==> config.mk <==
export PLATFORM = ihp-sg13g2
export DESIGN_NAME = gen_reg_file
export DESIGN_NICKNAME = d
export VERILOG_FILES = /design/src/rtl/gen_rf_pkg.sv /design/src/rtl/gen_rf_cell.sv /design/src/rtl/gen_reg_file.sv
export SDC_FILE = /design/constraint.sdc
export NUM_CORES = 1
export LEC_CHECK = 0
export BUFFER_PORTS_ARGS = -buffer_cell sg13g2_buf_2
export CAP_MARGIN = 0
export CORE_ASPECT_RATIO = 1.1
export CORE_MARGIN = 20
export CORE_UTILIZATION = 58
export CTS_BUF_LIST = sg13g2_buf_8
export DETAILED_ROUTE_END_ITERATION = 7
export PLACE_DENSITY = 0.77
export SETUP_SLACK_MARGIN = 0.5
export SYNTH_ARGS = -nofsm -noshare
export SYNTH_HDL_FRONTEND = slang
export SYNTH_SLANG_ARGS = --single-unit
==> constraint.sdc <==
create_clock -name clk -period 1.5 [get_ports clk]
set_input_delay 0.375 -clock clk [delete_from_list [all_inputs] [get_ports clk]]
set_output_delay 0.375 -clock clk [all_outputs]
set_load 0.01 [all_outputs]
==> src/rtl/gen_rf_pkg.sv <==
// gen_rf_pkg
// Shared definitions for the general-purpose register file.
// Holds the fun_sel operation encodings and the 2-bit operation type
// used by gen_reg_file and gen_rf_cell.
//
// Optional feature macro: GEN_RF_SAT_EN (consumed by gen_rf_cell).
package gen_rf_pkg;

    typedef logic [1:0] fun_t;

    localparam fun_t FUN_CLR = 2'b00;
    localparam fun_t FUN_LD  = 2'b01;
    localparam fun_t FUN_DEC = 2'b10;
    localparam fun_t FUN_INC = 2'b11;

endpackage

==> src/rtl/gen_rf_cell.sv <==
// gen_rf_cell
// One register of the register file together with its sticky
// wrap/saturation flag.
//
// Ports:
//   clk     in   1      rising-edge clock
//   rst     in   1      synchronous active-high reset (clears value and flag)
//   sel     in   1      apply fun to this register in this cycle
//   fun     in   2      00 clear, 01 load, 10 decrement, 11 increment
//   i_data  in   WIDTH  load data
//   value   out  WIDTH  current register content
//   flag    out  1      sticky wrap (or saturation) flag
//
// Build option: define GEN_RF_SAT_EN to make increment/decrement saturate
// at all-ones/zero instead of wrapping modulo 2^WIDTH. The flag is raised
// on the boundary event in both builds.
module gen_rf_cell
    import gen_rf_pkg::*;
#(
    parameter int WIDTH = 8
) (
    input  logic             clk,
    input  logic             rst,
    input  logic             sel,
    input  logic [1:0]       fun,
    input  logic [WIDTH-1:0] i_data,
    output logic [WIDTH-1:0] value,
    output logic             flag
);

    localparam logic [WIDTH-1:0] ONE = {{(WIDTH-1){1'b0}}, 1'b1};

    logic at_max;
    logic at_min;

    // Boundary detection: incrementing all-ones or decrementing zero is the
    // wrap (or saturation) event that raises the flag.
    assign at_max = &value;
    assign at_min = ~|value;

    // Register and flag update. Reset wins over any selected operation.
    // Clear and load restart the flag; inc/dec only ever set it, so a flag
    // stays raised across later non-wrapping counts until cleared or loaded.
    always_ff @(posedge clk) begin
        if (rst) begin
            value <= '0;
            flag  <= 1'b0;
        end else if (sel) begin
            case (fun)
                FUN_CLR: begin
                    value <= '0;
                    flag  <= 1'b0;
                end
                FUN_LD: begin
                    value <= i_data;
                    flag  <= 1'b0;
                end
                FUN_DEC: begin
                    if (at_min) begin
                        flag <= 1'b1;
                    end
`ifdef GEN_RF_SAT_EN
                    if (!at_min) begin
                        value <= value - ONE;
                    end
`else
                    value <= value - ONE;
`endif
                end
                FUN_INC: begin
                    if (at_max) begin
                        flag <= 1'b1;
                    end
`ifdef GEN_RF_SAT_EN
                    if (!at_max) begin
                        value <= value + ONE;
                    end
`else
                    value <= value + ONE;
`endif
                end
                default: begin
                    value <= value;
                    flag  <= flag;
                end
            endcase
        end
    end

endmodule

==> src/rtl/gen_reg_file.sv <==
// gen_reg_file
// Parametrised general-purpose register file of the ALU datapath:
// NREG registers of WIDTH bits, each independently cleared, loaded,
// decremented or incremented when its reg_sel bit is set. Two registered
// read ports return the content a register held before the current edge.
//
// Ports:
//   clk         in   1      rising-edge clock
//   rst         in   1      synchronous active-high reset
//   i_data      in   WIDTH  load data (from MuxA)
//   fun_sel     in   2      00 clear, 01 load, 10 decrement, 11 increment
//   reg_sel     in   NREG   bit k applies fun_sel to register k
//   o1_sel      in   SELW   read port 1 register index
//   o2_sel      in   SELW   read port 2 register index
//   o1          out  WIDTH  registered read port 1
//   o2          out  WIDTH  registered read port 2
//   wrap_flags  out  NREG   sticky per-register wrap/saturation flags
//   any_wrap    out  1      OR of wrap_flags
//
// Build option: GEN_RF_SAT_EN selects saturating inc/dec (see gen_rf_cell).
module gen_reg_file
    import gen_rf_pkg::*;
#(
    parameter int WIDTH = 8,
    parameter int NREG  = 8,
    parameter int SELW  = $clog2(NREG)
) (
    input  logic             clk,
    input  logic             rst,
    input  logic [WIDTH-1:0] i_data,
    input  logic [1:0]       fun_sel,
    input  logic [NREG-1:0]  reg_sel,
    input  logic [SELW-1:0]  o1_sel,
    input  logic [SELW-1:0]  o2_sel,
    output logic [WIDTH-1:0] o1,
    output logic [WIDTH-1:0] o2,
    output logic [NREG-1:0]  wrap_flags,
    output logic             any_wrap
);

    localparam int NSLOT = 2 ** SELW;

    logic [WIDTH-1:0] regs     [NREG];
    logic [WIDTH-1:0] read_tbl [NSLOT];

    genvar k;

    // One cell per register; every cell sees the same operation and data,
    // and its own select bit decides whether it acts this edge.
    generate
        for (k = 0; k < NREG; k++) begin : g_cell
            gen_rf_cell #(
                .WIDTH (WIDTH)
            ) u_cell (
                .clk    (clk),
                .rst    (rst),
                .sel    (reg_sel[k]),
                .fun    (fun_sel),
                .i_data (i_data),
                .value  (regs[k]),
                .flag   (wrap_flags[k])
            );
        end
    endgenerate

    // The read table covers every encodable select value so the muxes never
    // index past the register array; indices beyond NREG read as zero.
    generate
        for (k = 0; k < NSLOT; k++) begin : g_tbl
            if (k < NREG) begin : g_real
                assign read_tbl[k] = regs[k];
            end else begin : g_pad
                assign read_tbl[k] = '0;
            end
        end
    endgenerate

    // Output registers sample the register contents before this edge's
    // update, giving a one-edge read latency after any write.
    always_ff @(posedge clk) begin
        if (rst) begin
            o1 <= '0;
            o2 <= '0;
        end else begin
            o1 <= read_tbl[o1_sel];
            o2 <= read_tbl[o2_sel];
        end
    end

    assign any_wrap = |wrap_flags;

endmodule

==> ihp-sg13g2_excerpts/config.mk <==
# Excerpt of ihp-sg13g2/config.mk
# A value set with ?= is a default, which the design's own settings replace.
export DONT_USE_CELLS += \
sg13g2_lgcp_1 \
sg13g2_sighold \
sg13g2_slgcp_1 \
sg13g2_dfrbp_2
export MIN_ROUTING_LAYER    ?= Metal2
export MAX_ROUTING_LAYER    ?= Metal5
==> ihp-sg13g2_excerpts/tech.lef <==
# Excerpt of ihp-sg13g2/lef/sg13g2_tech.lef
LAYER Metal2
  TYPE ROUTING ;
  DIRECTION VERTICAL ;
  PITCH 0.48 ;
  WIDTH 0.20 ;
END Metal2
LAYER Metal3
  TYPE ROUTING ;
  DIRECTION HORIZONTAL ;
  PITCH 0.42 ;
  WIDTH 0.20 ;
END Metal3
LAYER Metal4
  TYPE ROUTING ;
  DIRECTION VERTICAL ;
  PITCH 0.48 ;
  WIDTH 0.20 ;
END Metal4
LAYER Metal5
  TYPE ROUTING ;
  DIRECTION HORIZONTAL ;
  PITCH 0.42 ;
  WIDTH 0.20 ;
END Metal5
# Excerpt of ihp-sg13g2/lef/sg13g2_stdcell.lef
SITE CoreSite
  CLASS CORE ;
  SIZE 0.48 BY 3.78 ;
END CoreSite
==> ihp-sg13g2_excerpts/setRC.tcl <==
# Excerpt of ihp-sg13g2/setRC.tcl
# Resistance in kohm and capacitance in pF, per um of wire. Final timing uses extracted values instead.
set_layer_rc -layer Metal2 -resistance 2.53519E-03 -capacitance 1.69121E-04
set_layer_rc -layer Metal3 -resistance 1.54329E-03 -capacitance 1.82832E-04
set_layer_rc -layer Metal4 -resistance 6.31424E-04 -capacitance 1.66454E-04
set_layer_rc -layer Metal5 -resistance 6.84051E-04 -capacitance 8.57431E-05
set_wire_rc -signal -resistance 2.07259E-03 -capacitance 1.73072E-04
set_wire_rc -clock -resistance 2.48603E-03 -capacitance 1.44812E-04
==> ihp-sg13g2_excerpts/cells.lib <==
/* An excerpt, not the whole library; the values are those that the flow read. It holds, for a
   selection of cell families, the type with the most total area after synthesis (run 1). Some cells
   of the worst setup path after synthesis (run 1) are included. Some of that path's arcs have their
   delay table, with only the index points near the path's slews and loads. Everything else is left
   out. */
/* ihp-sg13g2/lib/sg13g2_stdcell_typ_1p20V_25C.lib */
library (sg13g2_stdcell_typ_1p20V_25C) {
  delay_model : table_lookup;
  capacitive_load_unit (1,pf);
  leakage_power_unit : "1pW";
  time_unit : "1ns";
  voltage_unit : "1V";
  input_threshold_pct_fall : 50;
  input_threshold_pct_rise : 50;
  nom_temperature : 25;
  nom_voltage : 1.2;
  output_threshold_pct_fall : 50;
  output_threshold_pct_rise : 50;
  slew_lower_threshold_pct_fall : 20;
  slew_lower_threshold_pct_rise : 20;
  slew_upper_threshold_pct_fall : 80;
  slew_upper_threshold_pct_rise : 80;
  operating_conditions (sg13g2_stdcell_typ_1p20V_25C) {
    process : 1;
    temperature : 25;
    voltage : 1.2;
  }
  lu_table_template (TIMING_DELAY_7x7ds1) {
    variable_1 : input_net_transition;
    variable_2 : total_output_net_capacitance;
  }
  cell (sg13g2_a21oi_1) {
    area : 9.072;
    cell_leakage_power : 114.477;
    pin (Y) {
      direction : "output";
      function : "!((A1*A2)+B1)";
    }
    pin (A1) {
      direction : "input";
      capacitance : 0.00301392;
    }
    pin (A2) {
      direction : "input";
      capacitance : 0.00304949;
    }
    pin (B1) {
      direction : "input";
      capacitance : 0.00287829;
    }
  }
  cell (sg13g2_and2_1) {
    area : 9.072;
    pin (X) {
      direction : "output";
      function : "(A*B)";
      timing () {
        related_pin : "B";
        timing_sense : positive_unate;
        timing_type : combinational;
        cell_fall (TIMING_DELAY_7x7ds1) {
          index_1 ("0.0186, 0.0966, 0.174");
          index_2 ("0.001, 0.0234");
          values ( \
            "0.0614448, 0.117965", \
            "0.0973659, 0.155017", \
            "0.120862, 0.179861" \
          );
        }
      }
    }
    pin (A) {
      direction : "input";
      capacitance : 0.00254256;
    }
    pin (B) {
      direction : "input";
      capacitance : 0.00253612;
    }
  }
  cell (sg13g2_buf_8) {
    area : 23.5872;
    pin (X) {
      direction : "output";
      function : "A";
      timing () {
        related_pin : "A";
        timing_sense : positive_unate;
        timing_type : combinational;
        cell_fall (TIMING_DELAY_7x7ds1) {
          index_1 ("0.0186, 0.0966");
          index_2 ("0.001, 0.1872");
          values ( \
            "0.0630408, 0.128584", \
            "0.100198, 0.166951" \
          );
        }
      }
    }
    pin (A) {
      direction : "input";
      capacitance : 0.00856578;
    }
  }
  cell (sg13g2_dfrbpq_1) {
    area : 48.9888;
    cell_leakage_power : 510.516;
    pin (Q) {
      direction : "output";
      function : "IQ";
    }
    pin (CLK) {
      direction : "input";
      capacitance : 0.00276968;
    }
    pin (D) {
      direction : "input";
      capacitance : 0.00141962;
    }
    pin (RESET_B) {
      direction : "input";
      capacitance : 0.00508666;
    }
    ff (IQ,IQN) {
      clear : "RESET_B'";
      clocked_on : "CLK";
      next_state : "D";
    }
  }
  cell (sg13g2_mux2_1) {
    area : 18.144;
    pin (X) {
      direction : "output";
      function : "(!S*A0)+(S*A1)";
      timing () {
        related_pin : "A0";
        timing_sense : positive_unate;
        timing_type : combinational;
        cell_fall (TIMING_DELAY_7x7ds1) {
          index_1 ("0.0186, 0.0966");
          index_2 ("0.001, 0.0234, 0.039");
          values ( \
            "0.0971854, 0.171616, 0.209093", \
            "0.128783, 0.204304, 0.241968" \
          );
        }
      }
    }
    pin (A0) {
      direction : "input";
      capacitance : 0.00278055;
    }
    pin (A1) {
      direction : "input";
      capacitance : 0.00288461;
    }
    pin (S) {
      direction : "input";
      capacitance : 0.00505031;
    }
  }
  cell (sg13g2_mux4_1) {
    area : 38.1024;
    cell_leakage_power : 464.975;
    pin (X) {
      direction : "output";
      function : "(A0*(!S0*!S1))+(A1*(S0*!S1))+(A2*(!S0*S1))+(A3*(S0*S1))";
    }
    pin (A0) {
      direction : "input";
      capacitance : 0.0027824;
    }
    pin (A1) {
      direction : "input";
      capacitance : 0.00275974;
    }
    pin (A2) {
      direction : "input";
      capacitance : 0.00278105;
    }
    pin (A3) {
      direction : "input";
      capacitance : 0.00284281;
    }
    pin (S0) {
      direction : "input";
      capacitance : 0.00824878;
    }
    pin (S1) {
      direction : "input";
      capacitance : 0.00501805;
    }
  }
  cell (sg13g2_nand3_1) {
    area : 9.072;
    pin (Y) {
      direction : "output";
      function : "!(A*B*C)";
      timing () {
        related_pin : "A";
        timing_sense : negative_unate;
        timing_type : combinational;
        cell_rise (TIMING_DELAY_7x7ds1) {
          index_1 ("0.0186, 0.0966");
          index_2 ("0.001, 0.0234, 0.039");
          values ( \
            "0.0256186, 0.0893872, 0.132626", \
            "0.0492942, 0.132368, 0.176997" \
          );
        }
      }
    }
    pin (A) {
      direction : "input";
      capacitance : 0.00287977;
    }
    pin (B) {
      direction : "input";
      capacitance : 0.00300949;
    }
    pin (C) {
      direction : "input";
      capacitance : 0.00297917;
    }
  }
  cell (sg13g2_or4_1) {
    area : 14.5152;
    pin (X) {
      direction : "output";
      function : "(A+B+C+D)";
      timing () {
        related_pin : "C";
        timing_sense : positive_unate;
        timing_type : combinational;
        cell_fall (TIMING_DELAY_7x7ds1) {
          index_1 ("0.0186, 0.0966");
          index_2 ("0.001, 0.0234");
          values ( \
            "0.166238, 0.252877", \
            "0.191865, 0.279143" \
          );
        }
      }
    }
    pin (A) {
      direction : "input";
      capacitance : 0.00258785;
    }
    pin (B) {
      direction : "input";
      capacitance : 0.00249715;
    }
    pin (C) {
      direction : "input";
      capacitance : 0.00246439;
    }
    pin (D) {
      direction : "input";
      capacitance : 0.00238229;
    }
  }
}
# --- Use of the excerpt's cells after synthesis (run 1) ---
synth_cells_by_type:
  columns: ["cell", "n", "total_area_um2"]
  rows:
  - ["dfrbpq_1", 88, 4311.0]
  - ["mux4_1", 32, 1219.3]
  - ["mux2_1", 39, 707.6]
  - ["a21oi_1", 69, 626.0]
  - ["nand3_1", 32, 290.3]
  - ["buf_8", 12, 283.0]
  - ["or4_1", 12, 174.2]
  - ["and2_1", 12, 108.9]
  - ["other types (32)", 675, 6373.5]
  - ["total", 971, 14093.7]

# --- Slew, load and delay along the worst setup path after synthesis (run 1) ---
# Ideal clock, no wire load.
synth_path_start:
  path_type: "input -> register"
  port_arrival_ns: 0.3750
synth_path_arcs:
  columns: ["cell", "arc", "edges", "input_slew_ns", "fanout", "output_load_pF", "arc_delay_ns"]
  rows:
  - ["buf_8", "A -> X", "fall -> fall", 0.0000, 9, 0.0295, 0.0642]
  - ["and2_1", "B -> X", "fall -> fall", 0.0260, 1, 0.0084, 0.0836]
  - ["buf_8", "A -> X", "fall -> fall", 0.0370, 6, 0.0288, 0.0816]
  - ["or4_1", "C -> X", "fall -> fall", 0.0269, 3, 0.0082, 0.1968]
  - ["mux2_1", "A0 -> X", "fall -> fall", 0.0587, 2, 0.0053, 0.1278]
  - ["or4_1", "C -> X", "fall -> fall", 0.0450, 1, 0.0028, 0.1820]
  - ["nand3_1", "A -> Y", "fall -> rise", 0.0416, 1, 0.0014, 0.0339]
synth_capture:
  t_arrival_ns: 1.1449
  required_ns: 1.3793
  path_slack_ns: 0.2344

==> results.ini, run 1 <==
[routing]
via_per_inst=6.866
dr_total_vias=8782
drt_first_iter_violations=882
postRouteAntennaNets=0
drt-total-wl_um=38920
route.detailed.drc=0
drtPass1Iterations=5
wl_per_cell_um=30.43

[synth]
synth_common_cells=88 x dfrbpq_1, 78 x buf_1, 75 x nor2_1
yosysTopAreaCell=dfrbpq_1
muxShareOfSynthArea=0.1367
seq_area_frac_synth=0.3059
synthTopCellsByArea=dfrbpq_1 31%, mux4_1 8.7%, mux2_1 5.0%, a21oi_1 4.4%, o21ai_1 4.1%
yosysWarningCount=1
synth_comb_area_leader=simple AND/OR/NAND/NOR gates
yosysMostFrequentCell=dfrbpq_1
synth_ff_type=dfrbpq_1
synth_compound_area_frac=0.1439
syn_avg_cell_area_um2=14.52
synthSimpleGateAreaFrac=0.2800
ys_seq_elements=88
syn_area_um2=14090
synth_top_cell_area_share=0.3059
syn_inst=971
synth_cell_types=40
synthXorXnorAreaFrac=0.01648

[final_layout]
drive_above_1_share=0.2619
seq_area_um2=4394
nFillCells=924
diodes=0
layout.nets=1292
multi_input_area_um2=8573
area_growth_pct=30.73

[clock_tree]
root_buffer=buf_8
cts-buffers-inserted=17
clockBufferDepth=2
cts_tree=done
cts.sinks=88
path_clk_slew_ps=30
cts-htree-levels=4
clk_latency_ps=240

[min_path]
min_path_type=reg -> reg
min-delay-start=g_cell[4].u_cell.flag$_SDFFE_PP0P_
hold_depth=2
hold-path-endpoint=g_cell[4].u_cell.flag$_SDFFE_PP0P_

[timing]
hold_violations=0
fin_setup_tns_ps=0
maxSlewHeadroom=0.9061
finalSetupViolCount=0
rsz0062_at_grt=yes
tightestPinTransition_ps=235.4
fin_crit_sh=0.8079
fmax_mhz=825.2
post-route-min-period_ps=1212
slew_viol_final=0
drv_fanout=1
hold_slack_ps=328.3
finClkSkew_ps=11.56

[global_route]
grt_max_degree=17
grt_antenna_before_repair=0
grt_pass1_vias=7511
grt_use_total=0.1201
grt_pass1_wl_um=53390
globalRouteOverflowTotal=0

[critical_path]
critPathSlowestCell=nor4_2
path_cells=nor4_2 > nand2_1 > buf_2
crit_arrival_ps=840
r2r_setup_slack_ps=340
r2r_cells=9
crit_family=simple AND/OR/NAND/NOR gates
max_stage_delay_ps=210
cp-end-kind=primary output
worst_ep_required_time_ps=1120
worstSetupStartpointType=flip-flop
criticalPathCategory=reg -> out
reg2reg_to=g_cell[4].u_cell.value[3]$_SDFFE_PP0P_
crit_fanout=2
r2r_start=g_cell[4].u_cell.value[2]$_SDFFE_PP0P_
crit_buf_inv=1

[die]
die_w_um=188.6
coreArea_um2=23550
rows=42
die_h_um=203.5
start_util=0.5986
tap_cells=0
io_pins=51
dieArea_um2=38390

[power_and_ir_drop]
switchingPower_w=0.001735
leakagePower_nw=483.9
vdd_drop_max_mv=5.517
power_frac_seq=0.513
clockPowerShare=0.220
power_density_nw_per_um2=380.0
power_switching_share=0.2478
combPwrFrac=0.267
p_int_w=0.005265

[placement]
io_buffers=50
gp_congestion=0.5156
post-dp-hpwl_um=25110

[flow_run]
drv_cap=0

[outcome]
violations=max-fanout violations
status=complete, but fails checks

-- sequential cells by signal, summed over array words and instances, names as in the netlist --
| name | count |
|---|---|
| g_cell.u_cell.flag | 8 |
| g_cell.u_cell.value | 64 |
| o1 | 8 |
| o2 | 8 |
-- worst max path at each step --
stage,start,endpoint,depth (start not counted)
floorplan,fun_sel[0],g_cell[0].u_cell.value[4]$_SDFFE_PP0P_,8
global placement,fun_sel[0],g_cell[4].u_cell.value[3]$_SDFFE_PP0P_,7
detailed placement,fun_sel[0],g_cell[7].u_cell.value[1]$_SDFFE_PP0P_,7
CTS,g_cell[3].u_cell.flag$_SDFFE_PP0P_,any_wrap,3
global route,g_cell[3].u_cell.flag$_SDFFE_PP0P_,any_wrap,3
finish,g_cell[3].u_cell.flag$_SDFFE_PP0P_,any_wrap,3
-- layer usage --
layer / part of all wire / global-route usage / wire (um)
Metal5: 0.0063 / 0 / 247
Metal4: 0.12 / 0.004285 / 4609
Metal3: 0.42 / 0.1835 / 16150
Metal2: 0.46 / 0.3075 / 17910
-- cells in the final DEF, fill, tap and decap left out, drive strengths merged, types with 30 or more instances in the layout --
cell      n
nor3     39
mux4     32
buf     350
inv      48
nand3    32
a221oi   37
mux2     39
nor2     76
a21oi    69
nand2    74
nand2b   30
nor2b    53
o21ai    63
dfrbpq   88
tiehi    88
-- worst register-to-register path: cells and delay by family, from the launching register on --
kind | cells | stage delay (ps)
buffers and inverters | 4 | 290
and+or+nand+nor | 3 | 280
DFF | 1 | 200
AOI/OAI and AO/OA | 2 | 260
-- per-stage QoR --
stage               std cells  setup WS, ps  cell area (um2)    util  power, W
finish                   1279         288.2            18430  0.7825  0.007001
global route             1279         208.4            18430  0.7825  0.007235
CTS                      1221         255.0            17070  0.7248  0.006696
detailed placement       1128         44.98            15240  0.6474  0.004950
global placement         1128         77.88            15240  0.6474  0.004922
floorplan                1058         252.0            15190       -  0.004698
-- repair_timing --
action                     CTS  global route
pin swaps                   57           101
setup endpoints to repair   77            72
setup buffers               61            58
resized for setup          162           137
hold buffers                 0             0
-- cell families after synthesis --
logic type | Yosys count
flops | 88
buf+inv | 177
other cells | 1
compound gates | 194
xor+xnor | 16
simple gates | 424
mux | 71
-- layout make-up --
class                           count  share of cell area
Inverter                           33             0.01073
Clock inverter                     15            0.004431
Timing Repair Buffer              333              0.2246
Multi-Input combinational cell    705              0.4653
Tie cell                           88             0.03466
Clock buffer                       17             0.02176
Sequential cell                    88              0.2385
-- power by group through the flow --
stage	logic (W)	registers [W]	clock network, W
floorplan	0.00122	0.00348	0
CTS	0.00157	0.00358	0.00155
detailed placement	0.00135	0.00360	0
finish	0.00187	0.00359	0.00154
global route	0.00198	0.00361	0.00165
global placement	0.00132	0.00360	0
No activity file was read; power rests on OpenSTA's default activity.
==> inputs of run 2 (changes only) <==
ABC_AREA = 1   (was not set)
CORE_UTILIZATION = 57   (was 58)
PLACE_DENSITY = 0.8   (was 0.77)
clock period = 1.1 ns   (was 1.5 ns; I/O delays follow)
==> run 2 against run 1 <==
Compared with the run above: the run ends with max-fanout violations, negative setup slack unresolved; final cell count grew 26%; register-to-register slack lost 690 ps; combinational power grew 96%; hold slack lost 44 ps; clock skew shrank 2.3 ps; die area shrank 2.3%; count of clock-buffer cells in the layout is the same; sequential share of layout area shrank 2.6 points; utilization grew 13 points; non-clock buffer count grew 132; largest cell class unchanged; largest power group unchanged; highest routed layer unchanged.
==> results.ini, run 2 <==
[outcome]
status=complete, but fails checks  ; unchanged
violations=max-fanout violations, negative setup slack  ; was max-fanout violations

[critical_path]
r2r_cells=10  ; was 9
cp-end-kind=flip-flop  ; was primary output
crit_arrival_ps=1590  ; was 840 ps
max_stage_delay_ps=130  ; was 210 ps
reg2reg_to=g_cell[0].u_cell.value[5]$_SDFFE_PP0P_  ; was g_cell[4].u_cell.value[3]$_SDFFE_PP0P_
path_cells=buf_16 > nand2_2 > buf_8 > buf_8 > xnor2_1 > nor2_2 > nand2_2 > nand2_2 > buf_1 > nand3_1 > nand3_1 > nand3_1 > a21oi_1  ; was nor4_2 > nand2_1 > buf_2
worst_ep_required_time_ps=1220  ; was 1120 ps
worstSetupStartpointType=input pin  ; was flip-flop
critPathSlowestCell=buf_8  ; was nor4_2
crit_fanout=8  ; was 2
r2r_start=g_cell[0].u_cell.value[1]$_SDFFE_PP0P_  ; was g_cell[4].u_cell.value[2]$_SDFFE_PP0P_
r2r_setup_slack_ps=-350  ; was 340 ps
criticalPathCategory=in -> reg  ; was reg -> out

[synth]
ys_seq_elements=88  ; unchanged
synth_ff_type=dfrbpq_1  ; unchanged
synthTopCellsByArea=dfrbpq_1 32%, a21oi_1 12%, nand2_1 8.4%, nor2_1 7.1%, o21ai_1 6.4%  ; was dfrbpq_1 31%, mux4_1 8.7%, mux2_1 5.0%, a21oi_1 4.4%, o21ai_1 4.1%
syn_area_um2=13460  ; was 14090 um2
synth_common_cells=179 x a21oi_1, 156 x nand2_1, 132 x nor2_1  ; was 88 x dfrbpq_1, 78 x buf_1, 75 x nor2_1
yosysWarningCount=1  ; unchanged
synth_top_cell_area_share=0.3204  ; was 0.3059
yosysTopAreaCell=dfrbpq_1  ; unchanged
seq_area_frac_synth=0.3204  ; was 0.3059
syn_inst=1123  ; was 971
syn_avg_cell_area_um2=11.98  ; was 14.52 um2
yosysMostFrequentCell=a21oi_1  ; was dfrbpq_1
synth_cell_types=26  ; was 40

[routing]
drt_first_iter_violations=2002  ; was 882
drtPass1Iterations=7  ; was 5
postRouteAntennaNets=0  ; unchanged
via_per_inst=7.682  ; was 6.866
route.detailed.drc=0  ; unchanged
dr_total_vias=12352  ; was 8782
wl_per_cell_um=36.52  ; was 30.43 um
drt-total-wl_um=58730  ; was 38920 um

[timing]
slew_viol_final=0  ; unchanged
fin_setup_tns_ps=-14060  ; was 0 ps
finalSetupViolCount=68  ; was 0
fmax_mhz=678.0
post-route-min-period_ps=1475
rsz0062_at_grt=yes  ; unchanged
hold_slack_ps=283.9  ; was 328.3 ps
finalWorstSetupSlack_ps=-374.9  ; was 288.2 ps
drv_fanout=1  ; unchanged
hold_violations=0  ; unchanged
fin_crit_sh=1.341
maxSlewHeadroom=0.8846  ; was 0.9061
tightestPinTransition_ps=289.4  ; was 235.4 ps
finClkSkew_ps=9.282  ; was 11.56 ps

[placement]
io_buffers=50  ; unchanged
post-dp-hpwl_um=28120  ; was 25110 um
gp_congestion=0.5867  ; was 0.5156
pre_cts_ws_ps=-415.7  ; was 44.98 ps
place_area_um2=16930  ; was 15240 um2
dp.cells=1468  ; was 1128

[final_layout]
drive_above_1_share=0.3507  ; was 0.2619
fin_area_um2=20680  ; was 18430 um2
largest_reg_flops=64  ; unchanged
mostFrequentLayoutCell=buf_1  ; unchanged
final_cell_mix=247 x buf_1, 108 x nand2_1, 105 x buf_2, 96 x buf_8, 95 x o21ai_1  ; was 148 x buf_1, 102 x buf_2, 88 x tiehi, 69 x buf_8, 65 x nand2_1
area_growth_pct=53.72  ; was 30.73%
regMostFlops=g_cell.u_cell.value  ; unchanged
diodes=0  ; unchanged
layout.nets=1628  ; was 1292
layoutNonFillerInstCount=1608  ; was 1279

[die]
rows=41  ; was 42
dieArea_um2=37510  ; was 38390 um2
io_pins=51  ; unchanged
tap_cells=0  ; unchanged
coreArea_um2=22610  ; was 23550 um2
die_h_um=201.1  ; was 203.5 um
die_w_um=186.5  ; was 188.6 um
start_util=0.5950  ; was 0.5986

[clock_tree]
cts-htree-levels=4  ; unchanged
cts.sinks=88  ; unchanged
clk_latency_ps=250  ; was 240 ps
cts-buffers-inserted=17  ; unchanged
root_buffer=buf_8  ; unchanged
clockBufferDepth=2  ; unchanged
path_clk_slew_ps=40  ; was 30 ps
cts_tree=done  ; unchanged

[global_route]
grt_max_degree=17  ; unchanged
grt_pass1_wl_um=69520  ; was 53390 um
grt_use_total=0.1650  ; was 0.1201
globalRouteOverflowTotal=0  ; unchanged
grt_antenna_before_repair=0  ; unchanged
grt_pass1_vias=9944  ; was 7511

[min_path]
min_path_type=in -> reg  ; was reg -> reg
min-delay-start=rst  ; was g_cell[4].u_cell.flag$_SDFFE_PP0P_
hold-path-endpoint=o1[7]$_SDFF_PP0_  ; was g_cell[4].u_cell.flag$_SDFFE_PP0P_
hold_depth=3  ; was 2

[power_and_ir_drop]
clockPowerShare=0.202  ; was 0.220
power_switching_share=0.3147  ; was 0.2478
p_int_w=0.007324  ; was 0.005265 W
leakagePower_nw=374.3  ; was 483.9 nW
vdd_drop_max_mv=15.19  ; was 5.517 mV
switchingPower_w=0.003363  ; was 0.001735 W
combPwrFrac=0.343  ; was 0.267
power_frac_seq=0.455  ; was 0.513
power_density_nw_per_um2=516.7  ; was 380.0 nW/um2

[flow_run]
drv_cap=0  ; unchanged

run 2: changes by cell type in the layout (fill, tap and decap cells not counted), moves of 27 or more:
cell / change
buf_1: +99
a21oi_1: +43
inv_2: +34
nand2_1: +43
xnor2_1: +34
buf_8: +27
mux2_1: -39
o21ai_1: +32
nand2_2: +49
a21oi_2: +67
mux4_1: -32
nor2b_1: -45
nor2_2: +36
run 2: cells by family after synthesis:
family | Yosys count | share of synthesized area
XOR/XNOR | 43 | 0.04639
AO/OA/AOI/OAI | 333 | 0.2440
buffers and inverters | 216 | 0.1158
AND/OR/NAND/NOR | 442 | 0.2728
other | 1 | 0.0005394
flip-flops | 88 | 0.3204
run 2: per-layer routing:
layer / share of wire / up-vias / wire length [um] / track usage
Metal1: - / 4755 / - / -
Metal2: 0.37 / 5476 / 21990 / 0.4155
Metal3: 0.36 / 1885 / 21420 / 0.2324
Metal4: 0.24 / 236 / 13890 / 0.03471
Metal5: 0.024 / - / 1419 / 0.001523
run 2: power by group through the flow:
stage | clock network [W] | registers [W] | logic, W
after global placement | 0 | 0.00479 | 0.00229
final | 0.00216 | 0.00486 | 0.00367
after CTS | 0.00204 | 0.00482 | 0.00285
after global routing | 0.00226 | 0.00487 | 0.00379
after detailed placement | 0 | 0.00480 | 0.00237
after floorplan | 0 | 0.00476 | 0.00166
run 2: how the worst max path moves through the flow:
stage,startpoint,endpoint,slack [ps],depth (start not counted)
6_report,fun_sel[0],g_cell[1].u_cell.value[7]$_SDFFE_PP0P_,-370,13
5_1_grt,fun_sel[1],g_cell[0].u_cell.value[5]$_SDFFE_PP0P_,-370,15
4_1_cts,fun_sel[1],g_cell[2].u_cell.value[7]$_SDFFE_PP0P_,-90,14
3_5_place_dp,fun_sel[0],g_cell[3].u_cell.value[7]$_SDFFE_PP0P_,-420,11
3_3_place_gp,fun_sel[0],g_cell[2].u_cell.value[5]$_SDFFE_PP0P_,-350,14
2_1_floorplan,fun_sel[1],g_cell[0].u_cell.value[7]$_SDFFE_PP0P_,-220,11
run 2: cell type report:
| type | count | area [um2] |
|---|---|---|
| fillers | 510 | 1931 |
| multi-input cells | 818 | 8575 |
| clock inverters | 8 | 43.55 |
| tie cells | 88 | 638.7 |
| repair buffers | 465 | 5688 |
| inverters | 124 | 934.4 |
| clock buffers | 17 | 401.0 |
| flip-flops and latches | 88 | 4404 |
run 2: critical path: cells and delay by family:
family | cells | cell delay (ps)
buf+inv | 4 | 370
simple gates | 7 | 720
xor+xnor | 1 | 120
compound gates | 1 | 100
run 2: stage by stage:
stage / power, W / utilization
finish: 0.01069 / 0.9146
global route: 0.01092 / 0.9146
CTS: 0.009707 / 0.8642
detailed placement: 0.007168 / 0.7486
global placement: 0.007084 / 0.7486
floorplan: 0.006418 / -
run 2: what timing repair did:
| action | in CTS | in global routing |
|---|---|---|
| setup endpoints to repair | 113 | 113 |
| hold buffers | 0 | 0 |
| gates resized for setup | 326 | 122 |
| setup buffers | 67 | 48 |
| pin swaps | 103 | 119 |
==> inputs of run 3 (changes only) <==
GPL_TIMING_DRIVEN = 0   (was not set)
==> run 3 against run 2 <==
Compared with the run above: the flow still finishes with violations (max-fanout violations, negative setup slack); final area grew 1.0%; clock skew shrank 1.7 ps; maximum frequency shrank 18%; non-clock buffer count shrank 112; clock power shrank 2%; utilization grew 0.95 points; die area is the same; combinational power is essentially flat; global-route usage grew 1.5 points; first-iteration DRC count grew 13%; critical path type unchanged; largest cell class unchanged; largest power group unchanged.
==> results.ini, run 3 (same netlist as run 2, synthesis figures left out) <==
[outcome]
status=complete, but fails checks  ; unchanged
violations=max-fanout violations, negative setup slack  ; unchanged

[power_and_ir_drop]
power_density_nw_per_um2=510.0  ; was 516.7 nW/um2
vdd_drop_max_mv=16.35  ; was 15.19 mV
leakagePower_nw=382.7  ; was 374.3 nW

[placement]
gp_congestion=0.6044  ; was 0.5867
post-dp-hpwl_um=31630  ; was 28120 um
dp.cells=1301  ; was 1468
io_buffers=37  ; was 50

[critical_path]
cp-end-kind=flip-flop  ; unchanged
critical_path.most_common_cell=buf_16
criticalPathCategory=in -> reg  ; unchanged
r2r_setup_slack_ps=-470  ; was -350 ps
crit_buf_inv=9  ; was 4
worst_ep_required_time_ps=1220  ; about the same
crit_fanout=7  ; was 8
max_stage_delay_ps=160  ; was 130 ps
path_cells=buf_16 > nand2_2 > buf_16 > buf_16 > buf_16 > buf_16 > buf_8 > buf_16 > buf_16 > buf_16 > xnor2_1 > nand2_2 > nor2_2 > nand2_1 > nand2_2 > nand2_1 > nand2_1 > nand3_1 > a21oi_2  ; was buf_16 > nand2_2 > buf_8 > buf_8 > xnor2_1 > nor2_2 > nand2_2 > nand2_2 > buf_1 > nand3_1 > nand3_1 > nand3_1 > a21oi_1
r2r_start=g_cell[5].u_cell.value[1]$_SDFFE_PP0P_  ; was g_cell[0].u_cell.value[1]$_SDFFE_PP0P_
crit_arrival_ps=1920  ; was 1590 ps
crit_family=simple AND/OR/NAND/NOR gates  ; unchanged
critPathSlowestCell=xnor2_1  ; was buf_8
worstSetupStartpointType=input pin  ; unchanged
cp-startpoint=fun_sel[0]  ; unchanged

[routing]
postRouteAntennaNets=0  ; unchanged
drt_first_iter_violations=2267  ; was 2002
dr_total_vias=11983  ; was 12352
metal3_length_um=22920  ; was 21420 um
wl_metal2_um=21630  ; was 21990 um
drt-total-wl_um=63220  ; was 58730 um
drtPass1Iterations=6  ; was 7
route.detailed.drc=0  ; unchanged
via_per_inst=8.010  ; was 7.682
wl_metal4_um=16240  ; was 13890 um
wl_per_cell_um=42.26  ; was 36.52 um

[final_layout]
layout.nets=1516  ; was 1628
final_cell_mix=157 x buf_1, 106 x nand2_1, 96 x a21oi_2, 95 x o21ai_1, 88 x tiehi  ; was 247 x buf_1, 108 x nand2_1, 105 x buf_2, 96 x buf_8, 95 x o21ai_1
regMostFlops=g_cell.u_cell.value  ; unchanged
layoutNonFillerInstCount=1496  ; was 1608
fin_util=0.9242  ; was 0.9146
largest_reg_flops=64  ; unchanged
diodes=0  ; unchanged
mostFrequentLayoutCell=buf_1  ; unchanged
drive_above_1_share=0.3723  ; was 0.3507
area_growth_pct=55.33  ; was 53.72%

[timing]
tightestPinTransition_ps=360.4  ; was 289.4 ps
rsz0062_at_grt=yes  ; unchanged
drv_fanout=1  ; unchanged
finalWorstSetupSlack_ps=-699.5  ; was -374.9 ps
slew_viol_final=0  ; unchanged
hold_slack_ps=270.5  ; was 283.9 ps
hold_violations=0  ; unchanged
fin_crit_sh=1.636  ; was 1.341
finalSetupViolCount=73  ; was 68
post-route-min-period_ps=1799  ; was 1475 ps
finClkSkew_ps=7.557  ; was 9.282 ps
fmax_mhz=555.7  ; was 678.0 MHz
maxSlewHeadroom=0.8563  ; was 0.8846

[min_path]
min-delay-start=rst  ; unchanged
min_path_type=in -> reg  ; unchanged

[clock_tree]
cts.sinks=88  ; unchanged
root_buffer=buf_8  ; unchanged
cts-buffers-inserted=17  ; unchanged
cts-htree-levels=4  ; unchanged
cts_tree=done  ; unchanged
path_clk_slew_ps=40  ; about the same
clk_latency_ps=240  ; was 250 ps
clockBufferDepth=2  ; unchanged

[die]
start_util=0.5950  ; unchanged
die_h_um=201.1  ; unchanged
io_pins=51  ; unchanged
tap_cells=0  ; unchanged
coreArea_um2=22610  ; unchanged
dieArea_um2=37510  ; unchanged
die_w_um=186.5  ; unchanged
rows=41  ; unchanged

[global_route]
grt_pass1_vias=9559  ; was 9944
grt_max_degree=17  ; unchanged
grt_antenna_before_repair=0  ; unchanged
grt_pass1_wl_um=72620  ; was 69520 um
grt_use_total=0.1801  ; was 0.1650
globalRouteOverflowTotal=0  ; unchanged

[flow_run]
drv_cap=0  ; unchanged

run 3: metrics by stage:
stage                     setup TNS (ps)  cell area (um2)  total power, W  worst slack, ps
after global routing              -35160            20900         0.01085           -703.6
after detailed placement         -113140            16010        0.007056            -2703
after floorplan                    -7029            15280        0.006418           -221.6
after CTS                         -19060            19710        0.009775           -406.0
final                             -33890            20900         0.01066           -699.5
after global placement            -20280            15620        0.006945           -479.6
run 3: worst reg2reg max path, delay by kind of cell (launching register included):
family	cells	stage delay (ps)
AO/OA/AOI/OAI	1	160
XOR/XNOR	2	360
buffers and inverters	2	240
flip-flops	1	250
AND/OR/NAND/NOR	3	430
run 3: final timing paths:
path                                            end  cells after the start
min reg2reg      g_cell[0].u_cell.flag$_SDFFE_PP0P_                      2
min          g_cell[7].u_cell.value[2]$_SDFFE_PP0P_                      2
max          g_cell[4].u_cell.value[7]$_SDFFE_PP0P_                     19
max reg2reg  g_cell[5].u_cell.value[3]$_SDFFE_PP0P_                      8
run 3: where the power goes:
part	internal, W	switching [W]	total [W]
clock	0.00115	0.000974	0.00212
combinational	0.00148	0.00221	0.00369
sequential	0.00467	0.000177	0.00485
run 3: cell type report:
cell class	instances	area, um2
multi-input cells	818	8548
plain buffers	92	1941
inverters	124	1109
flip-flops and latches	88	4407
repair buffers	261	3812
fillers	494	1715
clock buffers	17	401.0
clock inverters	8	43.55
tie cells	88	638.7
run 3: repair_timing:
item                                    in CTS  in global routing
gates resized for setup                    424                122
endpoints found under the setup margin     113                113
pin swaps                                  102                109
setup buffers                              104                 66
hold buffers                                 0                  0
cloned                                       0                  0
run 3: routing by layer:
layer | vias up | global-route usage | share of wire
Metal3 | 1915 | 0.2694 | 0.36
Metal2 | 5192 | 0.4066 | 0.34
Metal1 | 4528 | - | -
Metal4 | 348 | 0.06628 | 0.26
Metal5 | - | 0.0003808 | 0.038
